File: config.mk
export PLATFORM = ihp-sg13g2
export DESIGN_NAME = band_filter_scheduler
export DESIGN_NICKNAME = d
export VERILOG_FILES = /design/src/rtl/spectrum_pkg.sv /design/src/rtl/band_coeff_regfile.sv /design/src/rtl/band_filter_scheduler.sv
export SDC_FILE = /design/constraint.sdc
export NUM_CORES = 1
export LEC_CHECK = 0
export BUFFER_PORTS_ARGS = -buffer_cell sg13g2_buf_2
export CELL_PAD_IN_SITES_DETAIL_PLACEMENT = 1
export CELL_PAD_IN_SITES_GLOBAL_PLACEMENT = 1
export CORE_MARGIN = 20
export CORE_UTILIZATION = 52
export CTS_BUF_LIST = sg13g2_buf_4
export CTS_CLUSTER_DIAMETER = 40
export DETAILED_ROUTE_END_ITERATION = 16
export PLACE_DENSITY_LB_ADDON = 0.1
export SLEW_MARGIN = 0
export SYNTH_ARGS = -nofsm -noshare
export SYNTH_HDL_FRONTEND = slang
export SYNTH_SLANG_ARGS = --single-unit
File: constraint.sdc
create_clock -name clk -period 5.6 [get_ports clk]
set_input_delay 0.56 -clock clk [delete_from_list [all_inputs] [get_ports clk]]
set_output_delay 0.56 -clock clk [all_outputs]
set_load 0.02 [all_outputs]
File: src/rtl/spectrum_pkg.sv
// Shared widths, FSM encoding, coefficient defaults and saturation helper
// for the spectrum analyzer filter bank.
package spectrum_pkg;

  localparam int SAMPLE_W  = 8;
  localparam int STATE_W   = 16;
  localparam int COEF_W    = 8;
  localparam int PROD_W    = 24;
  localparam int SUM_W     = STATE_W + 2;
  localparam int FRAC_SH   = 8;
  localparam int MAX_BANDS = 8;

  localparam logic signed [SUM_W-1:0] SAT_HI = SUM_W'(32767);
  localparam logic signed [SUM_W-1:0] SAT_LO = -SUM_W'(32768);

  typedef enum logic [2:0] {
    ST_IDLE,
    ST_FB_REQ,
    ST_FB_WAIT,
    ST_FF_REQ,
    ST_FF_WAIT,
    ST_DONE
  } state_e;

  function automatic logic signed [COEF_W-1:0] default_a(input int band);
    case (band)
      0:       return COEF_W'(20);
      1:       return COEF_W'(15);
      2:       return COEF_W'(10);
      3:       return COEF_W'(5);
      default: return '0;
    endcase
  endfunction

  function automatic logic signed [COEF_W-1:0] default_b(input int band);
    case (band)
      0:       return COEF_W'(10);
      1:       return COEF_W'(25);
      2:       return COEF_W'(30);
      3:       return COEF_W'(40);
      default: return '0;
    endcase
  endfunction

  // Clamp a widened state sum into the signed STATE_W range; never wraps.
  function automatic logic signed [STATE_W-1:0] sat_state(input logic signed [SUM_W-1:0] v);
    if (v > SAT_HI) begin
      return {1'b0, {(STATE_W-1){1'b1}}};
    end else if (v < SAT_LO) begin
      return {1'b1, {(STATE_W-1){1'b0}}};
    end else begin
      return v[STATE_W-1:0];
    end
  endfunction

endpackage

File: src/rtl/band_coeff_regfile.sv
// Runtime-writable per-band IIR coefficients (A feedback, B feedforward) with
// reset defaults; even address selects A, odd selects B, out-of-range writes dropped.
module band_coeff_regfile
  import spectrum_pkg::*;
#(
  parameter int NUM_BANDS = 4,
  parameter int BW        = 2
) (
  input  logic              clk,
  input  logic              rst,
  input  logic              cfg_we_i,
  input  logic [3:0]        cfg_addr_i,
  input  logic [COEF_W-1:0] cfg_data_i,
  input  logic [BW-1:0]     a_idx_i,
  input  logic [BW-1:0]     b_idx_i,
  output logic [COEF_W-1:0] coef_a_o,
  output logic [COEF_W-1:0] coef_b_o
);

  logic [COEF_W-1:0] coef_a_q [NUM_BANDS];
  logic [COEF_W-1:0] coef_b_q [NUM_BANDS];
  logic              wr_ok;
  logic [BW-1:0]     wr_band;

  assign wr_ok   = cfg_we_i && (int'(cfg_addr_i) < 2 * NUM_BANDS);
  assign wr_band = cfg_addr_i[BW:1];

  always_ff @(posedge clk) begin
    if (rst) begin
      for (int i = 0; i < NUM_BANDS; i++) begin
        coef_a_q[i] <= default_a(i);
        coef_b_q[i] <= default_b(i);
      end
    end else if (wr_ok) begin
      if (cfg_addr_i[0]) begin
        coef_b_q[wr_band] <= cfg_data_i;
      end else begin
        coef_a_q[wr_band] <= cfg_data_i;
      end
    end
  end

  assign coef_a_o = coef_a_q[a_idx_i];
  assign coef_b_o = coef_b_q[b_idx_i];

endmodule

File: src/rtl/band_filter_scheduler.sv
// Time-multiplexes the per-band IIR update (y <= s, s <= sat(s - A*y + B*x)) onto
// one shared multiplier; four handshake states per band, then a one-cycle DONE pulse.
module band_filter_scheduler
  import spectrum_pkg::*;
#(
  parameter int NUM_BANDS = 4
) (
  input  logic                         clk,
  input  logic                         rst,
  input  logic                         sample_strobe,
  input  logic [SAMPLE_W-1:0]          audio_sample,
  input  logic                         cfg_we,
  input  logic [3:0]                   cfg_addr,
  input  logic [COEF_W-1:0]            cfg_data,
  output logic                         mul_req,
  output logic [COEF_W-1:0]            mul_a,
  output logic [STATE_W-1:0]           mul_b,
  input  logic                         mul_gnt,
  input  logic                         mul_done,
  input  logic [PROD_W-1:0]            mul_p,
  output logic [NUM_BANDS*STATE_W-1:0] band_out,
  output logic                         band_valid,
  output logic                         busy,
  output logic                         overrun,
  input  logic                         overrun_clr
);

  localparam int BW = (NUM_BANDS > 1) ? $clog2(NUM_BANDS) : 1;

  state_e                      state_q;
  logic [BW-1:0]               b_q;
  logic [BW-1:0]               b_nxt;
  logic signed [SAMPLE_W-1:0]  x_q;
  logic signed [STATE_W-1:0]   fb_q;
  logic signed [STATE_W-1:0]   s_q [NUM_BANDS];
  logic signed [STATE_W-1:0]   y_q [NUM_BANDS];
  logic                        mul_req_q;
  logic [COEF_W-1:0]           mul_a_q;
  logic [STATE_W-1:0]          mul_b_q;
  logic                        band_valid_q;
  logic                        overrun_q;
  logic                        overrun_d;
  logic signed [STATE_W-1:0]   prod_sh;
  logic signed [SUM_W-1:0]     sum_wide;
  logic signed [STATE_W-1:0]   s_d;
  logic [BW-1:0]               a_idx;
  logic [COEF_W-1:0]           coef_a;
  logic [COEF_W-1:0]           coef_b;

  assign b_nxt = b_q + BW'(1);
  // A is fetched for the band about to enter FB_REQ: band 0 from IDLE, else the next band.
  assign a_idx = (state_q == ST_IDLE) ? '0 : b_nxt;

  band_coeff_regfile #(
    .NUM_BANDS (NUM_BANDS),
    .BW        (BW)
  ) u_coeff (
    .clk        (clk),
    .rst        (rst),
    .cfg_we_i   (cfg_we),
    .cfg_addr_i (cfg_addr),
    .cfg_data_i (cfg_data),
    .a_idx_i    (a_idx),
    .b_idx_i    (b_q),
    .coef_a_o   (coef_a),
    .coef_b_o   (coef_b)
  );

  assign prod_sh  = STATE_W'($signed(mul_p) >>> FRAC_SH);
  assign sum_wide = SUM_W'(s_q[b_q]) - SUM_W'(fb_q) + SUM_W'(prod_sh);
  assign s_d      = sat_state(sum_wide);

  // A drop sets the flag even when a clear arrives in the same cycle.
  assign overrun_d = (sample_strobe && (state_q != ST_IDLE)) ? 1'b1 :
                     overrun_clr                             ? 1'b0 : overrun_q;

  always_ff @(posedge clk) begin
    if (rst) begin
      state_q      <= ST_IDLE;
      b_q          <= '0;
      x_q          <= '0;
      fb_q         <= '0;
      mul_req_q    <= 1'b0;
      mul_a_q      <= '0;
      mul_b_q      <= '0;
      band_valid_q <= 1'b0;
      overrun_q    <= 1'b0;
      for (int i = 0; i < NUM_BANDS; i++) begin
        s_q[i] <= '0;
        y_q[i] <= '0;
      end
    end else begin
      band_valid_q <= 1'b0;
      overrun_q    <= overrun_d;
      case (state_q)
        ST_IDLE: begin
          if (sample_strobe) begin
            x_q       <= $signed(audio_sample);
            b_q       <= '0;
            mul_req_q <= 1'b1;
            mul_a_q   <= coef_a;
            mul_b_q   <= y_q[0];
            state_q   <= ST_FB_REQ;
          end
        end
        ST_FB_REQ: begin
          if (mul_gnt) begin
            mul_req_q <= 1'b0;
            state_q   <= ST_FB_WAIT;
          end
        end
        ST_FB_WAIT: begin
          if (mul_done) begin
            fb_q      <= prod_sh;
            mul_req_q <= 1'b1;
            mul_a_q   <= coef_b;
            mul_b_q   <= STATE_W'(x_q);
            state_q   <= ST_FF_REQ;
          end
        end
        ST_FF_REQ: begin
          if (mul_gnt) begin
            mul_req_q <= 1'b0;
            state_q   <= ST_FF_WAIT;
          end
        end
        ST_FF_WAIT: begin
          if (mul_done) begin
            y_q[b_q] <= s_q[b_q];
            s_q[b_q] <= s_d;
            if (b_q == BW'(NUM_BANDS - 1)) begin
              band_valid_q <= 1'b1;
              state_q      <= ST_DONE;
            end else begin
              b_q       <= b_nxt;
              mul_req_q <= 1'b1;
              mul_a_q   <= coef_a;
              mul_b_q   <= y_q[b_nxt];
              state_q   <= ST_FB_REQ;
            end
          end
        end
        ST_DONE: begin
          state_q <= ST_IDLE;
        end
        default: begin
          state_q <= ST_IDLE;
        end
      endcase
    end
  end

  generate
    for (genvar g = 0; g < NUM_BANDS; g++) begin : g_pack
      assign band_out[g*STATE_W +: STATE_W] = y_q[g];
    end
  endgenerate

  assign mul_req    = mul_req_q;
  assign mul_a      = mul_a_q;
  assign mul_b      = mul_b_q;
  assign band_valid = band_valid_q;
  assign busy       = (state_q != ST_IDLE);
  assign overrun    = overrun_q;

endmodule

## After elaboration in Yosys (flattened, before gate mapping)

Memory sizes are Yosys's and may differ from the RTL's. A register that Yosys moved wholly into a read port is not among the register bits.
Index checks and enable logic that the tools add are counted.
Widths: inputs -> output; s select.

- Bits in read-only memories: 0
- Bits in writable memories: 192
- Memories kept: 4
- Bits of input ports: 51
- Latch bits: 0
- Register bits: 56
- Logic and storage cells: 116

Memory list:

| memory | words | bits a word | read ports | clocked after Yosys merged registers in | write ports | line | text |
|---|---|---|---|---|---|---|---|
| s_q | 4 | 16 | 1 | 1 | 4 | band_filter_scheduler.sv:35 | `logic signed [STATE_W-1:0] s_q [NUM_BANDS];` |
| y_q | 4 | 16 | 5 | 0 | 4 | band_filter_scheduler.sv:36 | `logic signed [STATE_W-1:0] y_q [NUM_BANDS];` |
| u_coeff.coef_a_q | 4 | 8 | 1 | 0 | 4 | band_coeff_regfile.sv:20 | `logic [COEF_W-1:0] coef_a_q [NUM_BANDS];` |
| u_coeff.coef_b_q | 4 | 8 | 1 | 1 | 4 | band_coeff_regfile.sv:21 | `logic [COEF_W-1:0] coef_b_q [NUM_BANDS];` |

- Shift-type cells: 0
- Add/sub/neg operators: 3
- Equality and inequality tests: 12
- Multipliers: 0
- Bitwise logic cells: 2
- Multiplexer cells: 63
- Divide/modulo/power cells: 0
- Reduce and logical (&&, ||, !) cells: 20
- $lt $le $gt $ge: 3

Operators with widths:

| kind | number |
|---|---|
| $mux 16 | 8 |
| $mux 8 | 6 |
| $pmux 16 s3 | 1 |
| $reduce_or 16->1 | 2 |
| $mux 1 | 26 |
| $mux 2 | 12 |
| $pmux 8 s3 | 1 |
| $add 17x16->18 | 1 |
| $gt 18x16->1 const B | 1 |
| $lt 18x16->1 const B | 1 |
| $mux 3 | 6 |
| $sub 16x16->17 | 1 |
| $reduce_or 8->1 | 2 |
| $pmux 3 s5 | 1 |
| $ne 2x2->1 const B | 6 |
| $reduce_and 5->1 | 2 |
| $eq 3x2->1 const B | 2 |
| $reduce_and 6->1 | 1 |
| $reduce_bool 3->1 | 2 |
| $lt 4x4->1 const B | 1 |
| $pmux 1 s4 | 1 |
| $pmux 2 s2 | 1 |
| $reduce_and 2->1 | 2 |
| $reduce_and 4->1 | 1 |
| other kinds (12) | 15 |

## Longest topological paths before layout

Gate-level depths: netlist (run 1).

- Depth after elaboration: 7
- Gate-level depth with buffers: 19

## Cells and area by module

Synthesis (run 1) repeated with hierarchy kept, for this count alone.

- Cell total of the unflattened synthesis: 1,556
- Area total of the unflattened synthesis: 25,703.3 µm²

By module, submodules not included:

| module | area each (µm²) | times used | cells an instance |
|---|---|---|---|
| band_filter_scheduler | 19,746.6 | 1 | 1,300 |
| band_coeff_regfile | 5,956.7 | 1 | 256 |

## Least setup slack after synthesis (run 1)

No wires, ideal clock.

- Path type: input to register
- Start point: input port mul_p[9]
- End point: memory s_q[0][8]
- Data required time: 5,480 ps
- Path buffers: 5
- Arrival: 2,448 ps
- Stages: 17
- Path slack: 3,032 ps
- Cell sequence: buf_1 -> xor2_1 -> xnor2_1 -> nand2b_1 -> nand4_1 -> a221oi_1 -> or2_1 -> buf_8 -> a221oi_1 -> a21o_1 -> a221oi_1 -> buf_4 -> and2_1 -> buf_8 -> buf_8 -> nand2_1 -> nand3_1

RTL lines:

| item | line | text |
|---|---|---|
| start, declared | band_filter_scheduler.sv:20 | `input logic [PROD_W-1:0] mul_p,` |
| end, declared | band_filter_scheduler.sv:35 |  |

==> impl_metrics.json, run 1 <==
{
  "clk_pin_slew_ns": 0.05,
  "start_util_pct": 53.4,
  "grt_pass1_wl_mm": 90.4,
  "maxSlewViolCount": 0,
  "die_y_um": 261,
  "grt_usage_pct": 11.2,
  "grt_pass1_vias": 12734,
  "drv_fanout": 0,
  "outcome": "complete, no violations",
  "cellLeakagePower_uw": 1.05,
  "final_cell_mix": "303 x nand2_1, 250 x dfrbpq_1, 250 x tiehi",
  "grt_overflow": 0,
  "setup_viol": 0,
  "ant_nets": 0,
  "root_buffer": "buf_4",
  "drtIter0Drc": 722,
  "post-route-period-util_pct": 75.2,
  "syn_area_mm2": 0.0254,
  "num_rows": 57,
  "io_buffers": 134,
  "numCtsBuffers": 64,
  "antenna_found_initial": 0,
  "postCtsSetupBuffers": 0,
  "yosysTopAreaCellShare_pct": 48.2,
  "irDropWorstVdd_uv": 2720,
  "syn_avg_cell_area_um2": 15.9,
  "grt_start_max_net_pins": 9,
  "synth-warning-count": 1,
  "syn_to_final_growth_pct": 14.9,
  "die_w_um": 261,
  "wl_per_cell_um": 28.3,
  "slew_headroom_pct": 75.4,
  "gp_congestion": 0.517,
  "place_inst": 1964,
  "cp.arrival_ns": 4.47,
  "hold_viol": 0,
  "period_needed_ns": 4.21,
  "rsz0062_at_grt": "no",
  "p_per_area_mw_per_mm2": 130,
  "avgViaCountPerCell": 5.90,
  "n_tap_cell": 0,
  "cts.repair.resized": 0,
  "clockBufferDepth": 3,
  "critPathMaxFanout": 8,
  "clk_latency_ns": 0.41,
  "synth.area.top_cells": "dfrbpq_1 48%, nand2_1 8.7%, o21ai_1 6.7%",
  "critPathKind": "flop to flop",
  "hold_class": "flop to flop",
  "vias": 12205,
  "cts.htree.levels": 3,
  "core_mm2": 0.0476,
  "dp.final_hpwl_mm": 46.3,
  "dr.pass1.iters": 5,
  "fin_skew_ns": 0.0260,
  "layout_commonest_cell": "nand2_1",
  "drive_gt1_share_pct": 11.4,
  "yosys.area.top_type": "dfrbpq_1",
  "worstMarginPinSlew_ns": 0.618,
  "synth_cell_type_count": 37,
  "wl_mm": 58.6,
  "cts_hold_buf": 0,
  "startpoint_type": "flop",
  "cts.sinks": 250,
  "drc_errors": 0,
  "synth_cells": 1603,
  "synth-seq-area-share_pct": 48.2,
  "boundaryPins": 143,
  "stdcell_count": 2070,
  "synth-seq-cells": 250,
  "crit_path_end_kind": "flop",
  "tritoncts": "done",
  "setup_tns_ns": 0,
  "cp.required_ns": 5.86,
  "nets": 2081,
  "max_freq_ghz": 0.237,
  "die_area_mm2": 0.0682,
  "drv_cap": 0,
  "antenna-diode-count": 0
}
==> power by group <==
group          internal (uW)  switching [uW]
Clock                    472             521
Sequential              2440            16.5
Combinational            115             217
Total                   3030             754
==> worst paths after layout <==
path	cells past startpoint	slack (ns)	startpoint	end
setup reg to reg	15	1.39	flop	s_q[3][4]
setup / recovery	15	1.39	flop	s_q[3][4]
hold reg to reg	2	0.30	x_q[6]	x_q[6]
hold / removal	2	0.30	x_q[6]	x_q[6]
==> registers in the layout, summed over array words and instances (netlist names), named ones only <==
name / count
s_q: 64
y_q: 64
u_coeff.coef_a_q: 32
u_coeff.coef_b_q: 32
fb_q: 16
mul_b: 16
mul_a: 8
x_q: 8
state_q: 3
b_q: 2
band_valid: 1
mul_req: 1
overrun: 1
==> metrics by stage <==
stage / utilization, % / total power, uW / setup slack, ns / instance area [um^2] / hold WS (ns)
2_1_floorplan: - / 2720 / 3.03 / 27200 / 0.272
3_3_place_gp: 58.7 / 2800 / 1.46 / 27900 / 0.286
3_5_place_dp: 58.7 / 2810 / 1.45 / 27900 / 0.288
4_1_cts: 61.4 / 3780 / 1.38 / 29200 / 0.303
5_1_grt: 61.4 / 3900 / 1.06 / 29200 / 0.289
6_report: 61.4 / 3780 / 1.39 / 29200 / 0.303
==> Yosys cell counts, drive strengths merged <==
cell type and n:
inv 74, nor3 34, tiehi 1, nand3b 20, a21o 17, nand2b 85, nand4 5, mux4 32
nor2b 17, nand3 60, mux2 6, nor4 2, and2 43, a221oi 32, nor2 71, and4 2
and3 7, xnor2 41, nand2 304, xor2 8, or3 1, or2 9, a22oi 46, buf 143
dfrbpq 250, a21oi 104, or4 1, o21ai 188
==> kinds of logic (layout without fill, tap and decap cells) <==
family / after synthesis / after routing / synth area share (%)
AOI/OAI and AO/OA: 387 / 387 / 15.2
xor gates and xnor gates: 49 / 49 / 2.80
buffers and inverters: 217 / 435 / 7.10
DFF: 250 / 250 / 48.2
muxes: 38 / 38 / 5.23
other: 1 / 250 / 0.0286
and+or+nand+nor: 661 / 661 / 21.5
==> worst max-delay path, cell delays in order (launching register included) <==
cell and delay, ns:
dfrbpq_1 0.41, buf_2 0.25, buf_1 0.34, mux4_1 0.36
buf_1 0.22, o21ai_1 0.32, a21oi_2 0.17, o21ai_1 0.20
nand4_1 0.29, a221oi_1 0.32, a21oi_2 0.16, o21ai_1 0.13
o21ai_1 0.29, nor2_2 0.26, buf_1 0.22, a221oi_1 0.12
==> per-layer routing <==
layer	up-vias	GRT usage, %	wire, um	part of all wire (%)
Metal5	-	0	5	0.0085
Metal4	2	0.114	1530	2.6
Metal3	249	17.2	25100	43
Metal2	5643	28.6	32000	55
Metal1	6311	-	-	-
==> area by class of cell <==
class	count	area, um^2
clock buffers	65	943
clock inverters	41	337
fillers	3317	18400
inverters	74	403
multi-input cells	1135	11400
flip-flops and latches	250	12200
tie cells	250	1810
repair buffers	255	2100
Note: power is estimated with default switching activity, not from simulation.
==> run 2: changes to the inputs <==
Settings changed: CORE_UTILIZATION 52 to 44.
Clock period 5.6 ns to 3.8 ns, I/O delays scaled along.
==> impl_metrics.json, run 2 (synthesized netlist as in run 1, its figures left out) <==
{
  "syn_to_final_growth_pct": 16.9,
  "layout_commonest_cell": "nand2_1",
  "core_mm2": 0.0562,
  "cts.htree.levels": 4,
  "rr_worst_depth": 15,
  "drv_fanout": 1,
  "die_area_mm2": 0.0786,
  "period_needed_ns": 3.47,
  "power_frac_comb_pct": 8.2,
  "clockBufferDepth": 3,
  "drc_errors": 0,
  "outcome": "finished with violations",
  "hold_class": "input port to flop",
  "antenna-diode-count": 0,
  "num_rows": 62,
  "final_cell_mix": "303 x nand2_1, 250 x tiehi, 249 x dfrbpq_1",
  "n_fill_cell": 3928,
  "dp.final_hpwl_mm": 47.3,
  "setup_tns_ns": 0,
  "grt_pass1_wl_mm": 92.5,
  "irDropWorstVdd_uv": 6270,
  "worstMarginPinSlew_ns": 0.662,
  "wl_mm": 60.5,
  "n_tap_cell": 0,
  "grt_start_max_net_pins": 17,
  "grt_pass1_vias": 13024,
  "dr_wl_metal4_um": 977,
  "grt_overflow": 0,
  "metal2Wirelength_mm": 34.1,
  "hold_viol": 0,
  "cellLeakagePower_uw": 1.58,
  "io_buffers": 134,
  "critPathMaxFanout": 8,
  "p_per_area_mw_per_mm2": 200,
  "vias": 12086,
  "crit_path_end_kind": "flop",
  "critPathKind": "flop to flop",
  "start_util_pct": 45.2,
  "post-route-period-util_pct": 91.3,
  "root_buffer": "buf_4",
  "top_layer": "Metal4",
  "p_sw_uw": 1170,
  "reg2reg_slack_ns": 0.33,
  "maxSlewViolCount": 0,
  "startpoint_type": "flop",
  "worstHoldStart": "audio_sample[2]",
  "seq_area_mm2": 0.0122,
  "tritoncts": "done",
  "switching_share_pct": 19.8,
  "setup_viol": 0,
  "clk_latency_ns": 0.44,
  "drtIter0Drc": 609,
  "numCtsBuffers": 82,
  "dr_wl_metal3_mm": 25.5,
  "dr.pass1.iters": 5,
  "max_freq_ghz": 0.288,
  "cts.sinks": 250,
  "rsz0062_at_grt": "no",
  "die_w_um": 280,
  "ant_nets": 0,
  "nets": 2109,
  "reg_top3": "s_q: 64 flops, y_q: 64 flops",
  "whs_path_depth": 3,
  "fin_skew_ns": 0.0291,
  "multi_input_area_mm2": 0.0114,
  "cp.arrival_ns": 3.75,
  "die_y_um": 280,
  "internal_power_uw": 4760,
  "total_power_uw": 5940,
  "p_seq_share_pct": 61.1,
  "wl_per_cell_um": 28.7,
  "drive_gt1_share_pct": 12.7,
  "grt_usage_pct": 10.0,
  "clockPowerShare_pct": 30.8,
  "drv_cap": 0,
  "violations": "max-fanout violations",
  "boundaryPins": 143,
  "slew_headroom_pct": 73.6,
  "hold-path-endpoint": "x_q[2]",
  "clk_pin_slew_ns": 0.04,
  "reg2reg_to": "s_q[3][8]",
  "cp.required_ns": 4.08,
  "antenna_found_initial": 0,
  "avgViaCountPerCell": 5.72,
  "gp_congestion": 0.478
}
run 2: changes by cell type in the layout (fill, tap and decap cells not counted), sizes merged:
cell  before  now
buf      320  362
run 2: how the worst max path moves through the flow:
stage | startpoint | end | slack (ns) | cells past startpoint
4_1_cts | flop | s_q[1][2] | 0.15 | 13
5_1_grt | flop | s_q[3][3] | 0.02 | 15
2_1_floorplan | flop | s_q[0][8] | 1.41 | 19
3_3_place_gp | flop | s_q[1][2] | 0.24 | 14
6_report | flop | s_q[3][8] | 0.33 | 15
3_5_place_dp | flop | s_q[1][2] | 0.17 | 13
run 2: routing by layer:
layer / vias up / track usage (%)
Metal3: 145 / 15.5
Metal4: 0 / 0.126
Metal5: - / 0
Metal2: 5562 / 25.6
Metal1: 6379 / -
run 2: area by class of cell:
type	instances	share of cell area, %
Tie cell	250	6.11
Multi-Input combinational cell	1135	38.2
Clock buffer	97	4.74
Timing Repair Buffer	265	7.34
Clock inverter	41	1.04
Sequential cell	250	41.2
Inverter	74	1.36
run 2: repair_timing:
item                                    CTS  global route
hold buffers                              0             0
gates resized for setup                   0             1
endpoints found under the hold margin     0             0
setup buffers                             0             5
endpoints found under the setup margin    0            43
run 2: through the flow:
| stage | cell area [um^2] | cells | worst slack (ns) | util, % | hold WS [ns] |
|---|---|---|---|---|---|
| after floorplan | 27200 | 1852 | 1.41 | - | 0.272 |
| after global placement | 28000 | 1969 | 0.236 | 49.7 | 0.283 |
| after detailed placement | 28000 | 1969 | 0.170 | 49.7 | 0.293 |
| after CTS | 29700 | 2107 | 0.152 | 52.8 | 0.0900 |
| after global routing | 29700 | 2112 | 0.0218 | 52.8 | 0.0706 |
| final | 29700 | 2112 | 0.332 | 52.8 | 0.122 |
run 2: power by group through the flow:
stage               Sequential, uW  Combinational [uW]  Clock, uW
global route                  3620                 540       1970
CTS                           3620                 482       1830
finish                        3620                 486       1830
floorplan                     3670                 331          0
global placement              3670                 468          0
detailed placement            3670                 478          0
run 2: worst max-delay path, cell delays in order (launching register included):
cell and delay [ns]:
dfrbpq_2 0.31, buf_2 0.21, buf_4 0.18, mux4_1 0.39, o21ai_1 0.20, nand2_1 0.21
nor2_1 0.22, o21ai_1 0.09, a22oi_1 0.26, and4_1 0.24, a22oi_1 0.10, o21ai_1 0.08
o21ai_1 0.23, nor2_2 0.23, buf_1 0.24, a221oi_1 0.12
==> run 3: changes to the inputs <==
Settings changed: ABC_CLOCK_PERIOD_IN_PS set to 3800, BUFFER_PORTS_ARGS -buffer_cell sg13g2_buf_2 to -buffer_cell sg13g2_buf_4, CORE_UTILIZATION 44 to 30.
==> impl_metrics.json, run 3 (synthesized netlist as in run 1, its figures left out) <==
{
  "wl_mm": 62.4,
  "drv_cap": 0,
  "dr_wl_metal4_um": 529,
  "hold_class": "input port to flop",
  "final_area_mm2": 0.0309,
  "syn_to_final_growth_pct": 21.5,
  "antenna-diode-count": 0,
  "clk_pin_slew_ns": 0.04,
  "cts.repair.resized": 0,
  "grt_usage_pct": 7.59,
  "clk_latency_ns": 0.51,
  "rsz0062_at_grt": "no",
  "tritoncts": "done",
  "reg_top3": "s_q: 64 flops, y_q: 64 flops",
  "numCtsBuffers": 92,
  "grt_start_max_net_pins": 17,
  "postCtsSetupBuffers": 0,
  "critPathKind": "flop to flop",
  "p_per_area_mw_per_mm2": 195,
  "maxSlewViolCount": 0,
  "n_tap_cell": 0,
  "drive_gt1_share_pct": 12.6,
  "start_util_pct": 30.4,
  "die_w_um": 331,
  "crit_path_end_kind": "flop",
  "irDropWorstVdd_uv": 3760,
  "cellLeakagePower_uw": 3.25,
  "setup_viol": 0,
  "hold_viol": 0,
  "cts.htree.levels": 4,
  "drv_fanout": 1,
  "grt_pass1_wl_mm": 94.8,
  "avgViaCountPerCell": 5.56,
  "post-route-period-util_pct": 92.9,
  "outcome": "finished with violations",
  "final_util_pct": 37.0,
  "boundaryPins": 143,
  "vias": 11914,
  "clockBufferDepth": 3,
  "critPathMaxFanout": 8,
  "grt_pass1_vias": 12939,
  "grt_overflow": 0,
  "slew_headroom_pct": 74.3,
  "io_buffers": 134,
  "stdcell_count": 2144,
  "nets": 2141,
  "place_inst": 1971,
  "cp.required_ns": 4.15,
  "total_power_uw": 6020,
  "core_mm2": 0.0836,
  "layout_commonest_cell": "nand2_1",
  "die_y_um": 331,
  "num_rows": 76,
  "dr_wl_metal3_mm": 27.7,
  "gp_congestion": 0.468,
  "drc_errors": 0,
  "placed_cell_area_mm2": 0.0287,
  "fin_skew_ns": 0.0279,
  "metal2Wirelength_mm": 34.2,
  "startpoint_type": "flop",
  "max_freq_ghz": 0.283,
  "period_needed_ns": 3.53,
  "cp.arrival_ns": 3.89,
  "cts.sinks": 250,
  "violations": "max-fanout violations",
  "drtIter0Drc": 518,
  "ant_nets": 0,
  "dp.final_hpwl_mm": 49.2,
  "root_buffer": "buf_4",
  "dr.pass1.iters": 4,
  "wl_per_cell_um": 29.1,
  "worstMarginPinSlew_ns": 0.645,
  "setup_tns_ns": 0,
  "die_area_mm2": 0.110,
  "antenna_found_initial": 0,
  "final_cell_mix": "303 x nand2_1, 250 x dfrbpq_1, 250 x tiehi"
}
-- run 3: critical path: stages, from the launching register on --
cell,delay (ns)
dfrbpq_1,0.33
buf_2,0.25
mux4_1,0.33
buf_1,0.23
xnor2_1,0.28
a21oi_1,0.08
a22oi_1,0.18
nand4_1,0.26
a221oi_1,0.35
a21oi_2,0.18
o21ai_1,0.13
o21ai_1,0.25
nor2_2,0.19
buf_1,0.22
a221oi_1,0.11
-- run 3: path summary, 6_finish.rpt --
path	from	end	slack, ns	cells after the start
worst max register to register	flop	s_q[3][11]	0.27	14
worst min register to register	y_q[3][14]	y_q[3][14]	0.30	2
worst min-delay path	cfg_data[0]	u_coeff.coef_a_q[0][0]	0.08	3
worst max-delay path	flop	s_q[3][11]	0.27	14
-- run 3: through the flow --
step                setup slack, ns  hold WS [ns]
floorplan                      1.41         0.272
global placement              0.430         0.286
detailed placement            0.313         0.292
CTS                           0.282       0.00616
global route                0.00393      0.000561
finish                        0.268        0.0797
-- run 3: per-layer routing --
| layer | up-vias | part of all wire (%) | global-route usage [%] |
|---|---|---|---|
| Metal2 | 5374 | 55 | 18.6 |
| Metal1 | 6450 | - | - |
| Metal4 | 0 | 0.85 | 0 |
| Metal5 | - | 0 | 0 |
| Metal3 | 90 | 44 | 12.3 |
-- run 3: area by class of cell --
type | count | area, um^2
multi-input combinational | 1135 | 11400
clock buffer | 97 | 1410
sequential | 250 | 12200
inverter | 74 | 403
tie | 250 | 1810
timing repair buffer | 287 | 3290
fill | 6000 | 52700
clock inverter | 51 | 372
-- run 3: timing repair --
action                                 CTS  global route
endpoints found under the hold margin    0            28
setup endpoints to repair                0             0
hold buffers                             0            25
-- run 3: where the power goes --
part / internal (uW) / total (uW) / switching, uW
registers: 3600 / 3630 / 24.9
clock network: 999 / 1870 / 867
logic: 206 / 524 / 318
